<file path="config.mk">
export PLATFORM = ihp-sg13g2
export DESIGN_NAME = traffic_phase_sched_flat
export DESIGN_NICKNAME = d
export VERILOG_FILES = /design/src/rtl/traffic_phase_sched_pkg.sv /design/src/rtl/traffic_phase_sched_if.sv /design/src/rtl/traffic_phase_sched_rr_pick4.sv /design/src/rtl/traffic_phase_sched.sv /design/src/flat_wrapper.sv
export SDC_FILE = /design/constraint.sdc
export NUM_CORES = 1
export LEC_CHECK = 0
export BUFFER_PORTS_ARGS = -buffer_cell sg13g2_buf_4
export CORE_ASPECT_RATIO = 0.8
export CORE_MARGIN = 35
export CORE_UTILIZATION = 43
export CTS_BUF_LIST = sg13g2_buf_2
export CTS_CLUSTER_SIZE = 4
export DETAILED_ROUTE_END_ITERATION = 10
export PLACE_DENSITY = 0.67
export SYNTH_ARGS = -nofsm -noshare
export SYNTH_HDL_FRONTEND = slang
export SYNTH_SLANG_ARGS = --single-unit
</file>
<file path="constraint.sdc">
create_clock -name clk -period 1.35 [get_ports clk]
set_clock_uncertainty 0.15 [all_clocks]
set_input_delay 0.135 -clock clk [delete_from_list [all_inputs] [get_ports clk]]
set_output_delay 0.135 -clock clk [all_outputs]
set_load 0.01 [all_outputs]
</file>
<file path="src/rtl/traffic_phase_sched_pkg.sv">
// traffic_pkg: shared direction codes and scheduler state encoding.
//   DIR_E/W/S/N : 2-bit direction codes, also the pending-bit positions
//   state_t     : scheduler FSM states
package traffic_pkg;
    localparam logic [1:0] DIR_E = 2'd0;
    localparam logic [1:0] DIR_W = 2'd1;
    localparam logic [1:0] DIR_S = 2'd2;
    localparam logic [1:0] DIR_N = 2'd3;
    typedef enum logic [2:0] {IDLE, ARB, GRANT, BUSY, GAP} state_t;
endpackage

</file>
<file path="src/rtl/traffic_phase_sched_if.sv">
// traffic_phase_sched_if: request inputs and grant handshake of the phase scheduler.
//   i_start, i_car_req, i_ped_req : scheduling enable and per-direction demand
//   i_grant_rdy, i_seq_done        : light sequencer handshake
//   o_grant_*                      : grant valid, direction, walk and rest flags
//   o_all_red, o_*_pend            : clearance indication and latched demand
interface traffic_phase_sched_if;
    logic       i_start;
    logic [3:0] i_car_req;
    logic [3:0] i_ped_req;
    logic       i_grant_rdy;
    logic       i_seq_done;
    logic       o_grant_vld;
    logic [1:0] o_grant_dir;
    logic       o_grant_ped;
    logic       o_grant_rest;
    logic       o_all_red;
    logic [3:0] o_car_pend;
    logic [3:0] o_ped_pend;
    modport master (
        input  i_start, i_car_req, i_ped_req, i_grant_rdy, i_seq_done,
        output o_grant_vld, o_grant_dir, o_grant_ped, o_grant_rest, o_all_red, o_car_pend, o_ped_pend
    );
    modport slave (
        output i_start, i_car_req, i_ped_req, i_grant_rdy, i_seq_done,
        input  o_grant_vld, o_grant_dir, o_grant_ped, o_grant_rest, o_all_red, o_car_pend, o_ped_pend
    );
endinterface

</file>
<file path="src/rtl/traffic_phase_sched_rr_pick4.sv">
// rr_pick4: combinational 4-way round-robin picker.
//   req : request bits, ptr : last served index
//   any : some request set, idx : first set bit from ptr+1 upward (mod 4)
module rr_pick4 (
    input  logic [3:0] req,
    input  logic [1:0] ptr,
    output logic       any,
    output logic [1:0] idx
);
    assign any = |req;
    // Walk from the farthest candidate to the nearest so the nearest hit wins.
    always_comb begin
        idx = ptr;
        for (int k = 3; k >= 0; k--)
            if (req[ptr + 2'(k + 1)]) idx = ptr + 2'(k + 1);
    end
endmodule

</file>
<file path="src/rtl/traffic_phase_sched.sv">
// traffic_phase_sched: round-robin intersection phase scheduler with all-red gap and idle rest grant.
//   clk, reset_n : clock and synchronous active-low reset
//   bus (master) : demand inputs, grant handshake to the light sequencer, status outputs
module traffic_phase_sched
    import traffic_pkg::*;
#(
    parameter logic [1:0] DEF_DIR      = DIR_E,
    parameter int         ALLRED_CYC   = 3,
    parameter int         IDLE_TIMEOUT = 16,
    parameter int         CNT_W        = 5
) (
    input  logic                 clk,
    input  logic                 reset_n,
    traffic_phase_sched_if.master bus
);
    state_t           state, next;
    logic [3:0]       car_pend, ped_pend, clr;
    logic [1:0]       ptr, idx, dir;
    logic             any, ped, rest, accept, take;
    logic [CNT_W-1:0] idle_cnt, gap_cnt;

    rr_pick4 u_pick (.req(car_pend | ped_pend), .ptr(ptr), .any(any), .idx(idx));

    assign accept = state == GRANT && bus.i_grant_rdy;
    assign take   = state == ARB && next == GRANT;
    assign clr    = accept ? 4'b1 << dir : 4'b0;

    always_comb begin
        next = state;
        case (state)
            IDLE:    next = bus.i_start ? ARB : IDLE;
            ARB:     next = !bus.i_start ? IDLE : (any || idle_cnt == CNT_W'(IDLE_TIMEOUT)) ? GRANT : ARB;
            GRANT:   next = bus.i_grant_rdy ? BUSY : GRANT;
            BUSY:    next = !bus.i_seq_done ? BUSY : ALLRED_CYC > 0 ? GAP : bus.i_start ? ARB : IDLE;
            GAP:     next = gap_cnt != CNT_W'(ALLRED_CYC - 1) ? GAP : bus.i_start ? ARB : IDLE;
            default: next = IDLE;
        endcase
    end

    always_ff @(posedge clk) begin
        if (!reset_n) begin
            state    <= IDLE;
            car_pend <= '0;
            ped_pend <= '0;
            ptr      <= DIR_N;
            dir      <= DIR_E;
            ped      <= 1'b0;
            rest     <= 1'b0;
            idle_cnt <= '0;
            gap_cnt  <= '0;
        end else begin
            state    <= next;
            // A request arriving on the accept edge re-sets the bit being cleared.
            car_pend <= (car_pend & ~clr) | bus.i_car_req;
            ped_pend <= (ped_pend & ~clr) | bus.i_ped_req;
            idle_cnt <= (state == ARB && next == ARB) ? idle_cnt + 1'b1 : '0;
            gap_cnt  <= state == GAP ? gap_cnt + 1'b1 : '0;
            // Rest grants leave the rotation untouched.
            if (accept && !rest) ptr <= dir;
            if (take) begin
                dir  <= any ? idx : DEF_DIR;
                ped  <= any && ped_pend[idx];
                rest <= !any;
            end
        end
    end

    assign bus.o_grant_vld  = state == GRANT;
    assign bus.o_grant_dir  = dir;
    assign bus.o_grant_ped  = ped;
    assign bus.o_grant_rest = rest;
    assign bus.o_all_red    = state == IDLE || state == GAP;
    assign bus.o_car_pend   = car_pend;
    assign bus.o_ped_pend   = ped_pend;
endmodule
</file>
<file path="src/flat_wrapper.sv">
// flat-port wrapper written by rule: the top's interface ports become plain ports
module traffic_phase_sched_flat import traffic_pkg::*;
#(
    parameter logic [1:0] DEF_DIR      = DIR_E,
    parameter int         ALLRED_CYC   = 3,
    parameter int         IDLE_TIMEOUT = 16,
    parameter int         CNT_W        = 5
)
  (clk, reset_n, bus_i_start, bus_i_car_req, bus_i_ped_req, bus_i_grant_rdy, bus_i_seq_done, bus_o_grant_vld, bus_o_grant_dir, bus_o_grant_ped, bus_o_grant_rest, bus_o_all_red, bus_o_car_pend, bus_o_ped_pend);
  traffic_phase_sched_if bus_i ();
  input  logic clk;
  input  logic reset_n;
  input wire logic [$bits(bus_i.i_start)-1:0] bus_i_start;
  input wire logic [$bits(bus_i.i_car_req)-1:0] bus_i_car_req;
  input wire logic [$bits(bus_i.i_ped_req)-1:0] bus_i_ped_req;
  input wire logic [$bits(bus_i.i_grant_rdy)-1:0] bus_i_grant_rdy;
  input wire logic [$bits(bus_i.i_seq_done)-1:0] bus_i_seq_done;
  output wire logic [$bits(bus_i.o_grant_vld)-1:0] bus_o_grant_vld;
  output wire logic [$bits(bus_i.o_grant_dir)-1:0] bus_o_grant_dir;
  output wire logic [$bits(bus_i.o_grant_ped)-1:0] bus_o_grant_ped;
  output wire logic [$bits(bus_i.o_grant_rest)-1:0] bus_o_grant_rest;
  output wire logic [$bits(bus_i.o_all_red)-1:0] bus_o_all_red;
  output wire logic [$bits(bus_i.o_car_pend)-1:0] bus_o_car_pend;
  output wire logic [$bits(bus_i.o_ped_pend)-1:0] bus_o_ped_pend;
  assign bus_i.i_start = bus_i_start;
  assign bus_i.i_car_req = bus_i_car_req;
  assign bus_i.i_ped_req = bus_i_ped_req;
  assign bus_i.i_grant_rdy = bus_i_grant_rdy;
  assign bus_i.i_seq_done = bus_i_seq_done;
  assign bus_o_grant_vld = bus_i.o_grant_vld;
  assign bus_o_grant_dir = bus_i.o_grant_dir;
  assign bus_o_grant_ped = bus_i.o_grant_ped;
  assign bus_o_grant_rest = bus_i.o_grant_rest;
  assign bus_o_all_red = bus_i.o_all_red;
  assign bus_o_car_pend = bus_i.o_car_pend;
  assign bus_o_ped_pend = bus_i.o_ped_pend;
  traffic_phase_sched #(.DEF_DIR(DEF_DIR), .ALLRED_CYC(ALLRED_CYC), .IDLE_TIMEOUT(IDLE_TIMEOUT), .CNT_W(CNT_W)) u_core (.clk(clk), .reset_n(reset_n), .bus(bus_i));
endmodule
</file>
==> flow_metrics.tcl, run 1 <==
set metrics [dict create \
    outcome "finished with violations" \
    violations "setup timing" \
    place_ws_ns -0.004022 \
    power.density_nw_per_um2 435.4 \
    dr.pass1.iters 4 \
    switchingPower_mw 0.2776 \
    fp-row-count 17 \
    finalCritPeriodShare_pct 103.3 \
    fmax_ghz 0.7173 \
    arrival_ns 1.31 \
    synth-compound-area-share_pct 12.36 \
    yosys.area_share.simple_pct 29.33 \
    synth_xor_area_share_pct 3.846 \
    antenna_found_initial 0 \
    clock_latency_ns 0.21 \
    holdWs_ns 0.04717 \
    wl_metal3_um 2473 \
    synth_comb_area_leader "simple AND/OR/NAND/NOR gates" \
    r2r_setup_slack_ns -0.04 \
    ys_seq_elements 27 \
    synthDistinctLibCells 33 \
    dp.cells 226 \
    pwr-share-comb_pct 12.7 \
    critical_path_class "reg2reg" \
    n_fill_cell 296 \
    fanout_violations 0 \
    drv_cap 0 \
    pwr-share-clk_pct 15.6 \
    hold_depth 4 \
    post_synth_main_area_contributors "dfrbpq_1 (50%), nor2_1 (6.9%), a21oi_1 (6.2%), nand3_1 (4.5%), xor2_1 (3.3%)" \
    internal-power_mw 1.273 \
    cts_max_level 2 \
    synth_mux_area_share_pct 0.7555 \
    multi_input_area_sq_um 1232 \
    grt_pass1_wl_um 8589 \
    ys_warn_count 1 \
    slew_viol_final 0 \
    crit_path_start_kind "flop" \
    portBuffers 26 \
    cts_buffers 5 \
    worstMarginPinSlew_ns 0.2644 \
    start_util_pct 47.06 \
    num_tap_cells 0 \
    setup_viol 4 \
    synthCells 163 \
    switching_share_pct 17.90 \
    avgRoutedWirePerCell_um 21.66 \
    first_global_vias 1409 \
    top_level_ports 27 \
    vias 1316 \
    grt_usage_pct 3.388 \
    wirelength_um 5436 \
    layout_commonest_cell "tiehi" \
    ant_nets 0 \
    setup_ws_ns -0.04410 \
    die_area_sq_um 22090 \
    grt_overflow_total 0 \
    maxSlewHeadroom_pct 89.45 \
    r2r-start "u_core.bus.o_ped_pend[3]$_SDFF_PN0_" \
    hold_viol_final 0 \
    routabilityCongestion 0.4886 \
    seqPwrFrac_pct 71.7 \
    clkSinkCount 27 \
    cts-root-buf "buf_2" \
    netlist_area_sq_um 2642 \
    areaGrowthSynthToFinish_pct 34.82 \
    first_iter_violations 96 \
    min_from "bus_i_seq_done" \
    core-area_sq_um 5614 \
    die_height_um 140.1 \
    required_ns 1.27 \
    dpl.hpwl_um 4435 \
    cts_tree "done" \
    drc_errors 0 \
    clk_pin_slew_worst_paths_ns 0.08 \
    antennaDiodeCount 0 \
    min_to "u_core.state[2]$_SDFF_PN0_" \
    rr_worst_depth 8 \
    final_cells 251 \
    final_nets 265 \
    hold_class "in2reg" \
    die_x_um 157.6 \
    yosysTopAreaCellShare_pct 50.07 \
    rsz0062_at_grt "true" \
    crit_path_max_fanout 4 \
    worstSetupEndpointType "flop" \
    dr_wl_metal4_um 34 \
    crit_start "u_core.bus.o_ped_pend[3]$_SDFF_PN0_" \
    viasPerCell 5.243 \
    max-vdd-ir-drop_mv 2.079 \
    r2r-end "u_core.state[0]$_SDFF_PN0_" \
    clock_path_buffers 2 \
    final_util_pct 63.45 \
    final_cell_mix "tiehi (27), buf_4 (26), nor2_1 (24)" \
    ys_seq_area_share_pct 50.07 \
    yosysTopAreaCell "dfrbpq_1" \
    min_period_ns 1.394 \
    total_power_mw 1.551 \
    seq_area_sq_um 1332 \
    wl_metal2_um 2928 \
    avgSynthCellArea_sq_um 16.21 \
    power.leakage_nw 147.6 \
    drive_above_1_share_pct 19.52 \
    grt_max_degree 9 \
]
worst max-delay path: stages, from the launching register on:
cell and delay, ns:
dfrbpq_2 0.21, or2_1 0.14, buf_1 0.09, nor4_2 0.16
nor2b_2 0.18, buf_1 0.09, buf_1 0.07, a22oi_1 0.07
a21oi_1 0.10
through the flow:
step	setup TNS (ns)	area (sq um)
CTS	0	3480
global placement	0	3271
finish	-0.09048	3562
floorplan	0	2830
detailed placement	-0.004022	3271
global route	-0.5577	3562
state kept, by name, indices dropped and copies added (netlist names):
name,flops
u_core.bus.o_car_pend,4
u_core.bus.o_grant_dir,2
u_core.bus.o_grant_ped,1
u_core.bus.o_grant_rest,1
u_core.bus.o_ped_pend,4
u_core.gap_cnt,5
u_core.idle_cnt,5
u_core.ptr,2
u_core.state,3
final cells by class:
type / instances / share of cell area [%]
Sequential cell: 27 / 37.39
Multi-Input combinational cell: 124 / 34.59
Timing Repair Buffer: 58 / 19.46
Tie cell: 27 / 5.502
Inverter: 9 / 1.630
Clock buffer: 5 / 1.274
Clock inverter: 1 / 0.1528
repair_timing:
action	in CTS	in global routing
setup buffers	1	9
hold buffers	9	0
setup endpoints to repair	6	7
resized for setup	2	6
hold endpoints to repair	11	0
pin swaps	3	5
Yosys cell counts (all sizes together):
library cell and n:
a21o 2, a21oi 18, a221oi 3, a22oi 2, and2 2, and3 1
buf 2, dfrbpq 27, inv 9, mux2 1, nand2 10, nand2b 6
nand3 13, nand3b 4, nand4 2, nor2 25, nor2b 4, nor3 5
nor4 4, o21ai 8, or2 4, or3 2, or4 1, tiehi 1
xnor2 1, xor2 6
metal layers:
| layer | track usage, % | part of all wire (%) |
|---|---|---|
| Metal2 | 7.619 | 54 |
| Metal3 | 6.059 | 45 |
| Metal4 | 0 | 0.63 |
| Metal5 | 0 | 0 |
power by group through the flow:
stage,registers (mW),clock network (mW),logic (mW)
after global routing,1.11,0.280,0.219
after floorplan,1.13,0,0.0856
final,1.11,0.242,0.196
after detailed placement,1.13,0,0.169
after CTS,1.11,0.249,0.187
after global placement,1.13,0,0.168
worst max path at each step:
stage	to	slack (ns)	depth (start not counted)
floorplan	u_core.bus.o_grant_ped$_SDFFE_PN0P_	0.06	6
global placement	u_core.bus.o_grant_ped$_SDFFE_PN0P_	0.05	6
detailed placement	u_core.bus.o_grant_ped$_SDFFE_PN0P_	-0.004	6
CTS	u_core.bus.o_grant_ped$_SDFFE_PN0P_	0.002	6
global route	u_core.bus.o_grant_ped$_SDFFE_PN0P_	-0.11	7
finish	u_core.state[0]$_SDFF_PN0_	-0.04	8
kinds of logic (layout without fill, tap and decap cells):
logic type	after synthesis	after routing
buf+inv	11	73
other cells	1	27
mux	1	1
simple gates	83	83
xor+xnor	7	7
flops	27	27
compound gates	33	33
No activity file was read; power rests on OpenSTA's default activity.
==> run 2, diff against run 1 <==
--- a/config.mk
+++ b/config.mk
@@ -12,7 +12,7 @@
 export CTS_BUF_LIST = sg13g2_buf_2
 export CTS_CLUSTER_SIZE = 4
 export DETAILED_ROUTE_END_ITERATION = 10
-export PLACE_DENSITY = 0.67
+export PLACE_DENSITY_LB_ADDON = 0.05
 export SYNTH_ARGS = -nofsm -noshare
 export SYNTH_HDL_FRONTEND = slang
 export SYNTH_SLANG_ARGS = --single-unit
==> flow_metrics.tcl, run 2 (same netlist as run 1, synthesis figures left out) <==
set metrics [dict create \
    wl_metal2_um 2971 \
    switchingPower_mw 0.2735 \
    violations "setup timing" \
    grt_overflow_total 0 \
    min_period_ns 1.379 \
    areaGrowthSynthToFinish_pct 35.23 \
    multi_input_area_sq_um 1250 \
    num_tap_cells 0 \
    worstSetupEndpointType "flop" \
    switching_share_pct 17.67 \
    cts_max_level 2 \
    cts_buffers 5 \
    routabilityCongestion 0.4942 \
    die_area_sq_um 22090 \
    drive_above_1_share_pct 22.09 \
    core-area_sq_um 5614 \
    dpl.hpwl_um 4330 \
    crit_chain "or4_1 > nor4_2 > nor2b_2 > buf_1 > nand3_1 > buf_4 > nor2_1" \
    power.leakage_nw 147.2 \
    top_level_ports 27 \
    crit_start "u_core.bus.o_car_pend[1]$_SDFF_PN0_" \
    seq_area_sq_um 1334 \
    antennaDiodeCount 0 \
    grt_usage_pct 3.432 \
    path_delay_family "simple AND/OR/NAND/NOR gates" \
    wl_metal3_um 2485 \
    internal-power_mw 1.274 \
    crit_path_start_kind "flop" \
    n_fill_cell 292 \
    drv_cap 0 \
    setup_ws_ns -0.02910 \
    hold_viol_final 0 \
    worstMarginPinSlew_ns 0.2600 \
    fanout_violations 0 \
    holdWs_ns 0.03721 \
    final_util_pct 63.64 \
    die_x_um 157.6 \
    drc_errors 0 \
    largestRegisters "u_core.gap_cnt: 5 flops, u_core.idle_cnt: 5 flops" \
    first_global_vias 1383 \
    clock_latency_ns 0.21 \
    viasPerCell 5.305 \
    clkSinkCount 27 \
    portBuffers 26 \
    final_nets 263 \
    grt_max_degree 9 \
    grt_pass1_wl_um 8589 \
    slowest_stage "or4_1" \
    ant_nets 0 \
    avgRoutedWirePerCell_um 22.47 \
    start_util_pct 47.06 \
    cts-root-buf "buf_2" \
    critPathBufInv 2 \
    setup_viol 6 \
    r2r-end "u_core.idle_cnt[0]$_SDFF_PN0_" \
    rr_worst_depth 7 \
    fp-row-count 17 \
    clk_pin_slew_worst_paths_ns 0.08 \
    rsz0062_at_grt "true" \
    place_ws_ns -0.01333 \
    setup.worst_path.end "u_core.idle_cnt[0]$_SDFF_PN0_" \
    slowest_delay_ns 0.23 \
    cts_tree "done" \
    wirelength_um 5595 \
    die_height_um 140.1 \
    finalCritPeriodShare_pct 102.2 \
    first_iter_violations 103 \
    total_power_mw 1.548 \
    clock_path_buffers 2 \
    critical_path_class "reg2reg" \
    arrival_ns 1.32 \
    power.density_nw_per_um2 433.2 \
    r2r_setup_slack_ns -0.03 \
    maxSlewHeadroom_pct 89.63 \
    final_cell_mix "buf_4 (27), tiehi (27), dfrbpq_1 (21)" \
    dr.pass1.iters 4 \
    max-vdd-ir-drop_mv 10.96 \
    dr_wl_metal4_um 138 \
    slew_viol_final 0 \
    hold_class "in2reg" \
    antenna_found_initial 0 \
    fmax_ghz 0.7251 \
    required_ns 1.29 \
    min_from "bus_i_seq_done" \
    crit_path_max_fanout 5 \
    outcome "finished with violations" \
    pwr-share-comb_pct 12.7 \
    r2r-start "u_core.bus.o_car_pend[1]$_SDFF_PN0_" \
    pwr-share-clk_pct 15.3 \
    seqPwrFrac_pct 72.1 \
    cp.depth 7 \
    vias 1321 \
]
==> run 2: cell count changes in the layout (fill, tap and decap cells not counted), sizes merged <==
| cell | delta |
|---|---|
| buf | -2 |
==> run 2: worst min path at each step <==
stage / to / slack, ns / cells after the start
detailed placement: u_core.bus.o_ped_pend[0]$_SDFF_PN0_ / 0.15 / 3
global route: u_core.state[2]$_SDFF_PN0_ / 0.02 / 4
finish: u_core.state[2]$_SDFF_PN0_ / 0.04 / 4
global placement: u_core.bus.o_car_pend[2]$_SDFF_PN0_ / 0.14 / 3
CTS: u_core.state[2]$_SDFF_PN0_ / 0.02 / 4
floorplan: u_core.ptr[0]$_SDFFE_PN1P_ / 0.07 / 1
==> run 2: worst register-to-register path, delay by kind of cell, from the launching register on <==
kind | cells | stage delay (ns)
and+or+nand+nor | 5 | 0.71
DFF | 1 | 0.21
buffers and inverters | 2 | 0.21
==> run 2: layer usage <==
layer | vias to the layer above | part of all wire (%) | track usage, %
Metal1 | 732 | - | -
Metal2 | 558 | 53 | 8.056
Metal3 | 31 | 44 | 5.865
Metal4 | 0 | 2.5 | 0
Metal5 | - | 0 | 0
==> run 2: final cells by class <==
class | count | share of cell area [%]
Tie cell | 27 | 5.485
Multi-Input combinational cell | 124 | 34.99
Timing Repair Buffer | 56 | 19.15
Clock buffer | 5 | 1.270
Clock inverter | 1 | 0.1524
Inverter | 9 | 1.625
Sequential cell | 27 | 37.33
==> run 2: power by group through the flow <==
stage	Clock (mW)	Combinational [mW]	Sequential, mW
final	0.236	0.196	1.12
after detailed placement	0	0.166	1.13
after floorplan	0	0.0856	1.13
after global routing	0.274	0.218	1.11
after global placement	0	0.166	1.13
after CTS	0.250	0.188	1.11
==> run 2: what timing repair did <==
action	CTS	global route
hold endpoints to repair	14	0
pin swaps	3	9
hold buffers	9	0
setup buffers	4	6
endpoints found under the setup margin	4	8
resized for setup	4	9
==> run 2: per-stage QoR <==
stage | instances | area (sq um) | setup TNS (ns)
floorplan | 189 | 2830 | 0
global placement | 224 | 3257 | 0
detailed placement | 224 | 3257 | -0.01333
CTS | 243 | 3493 | 0
global route | 249 | 3573 | -0.5391
finish | 249 | 3573 | -0.09310
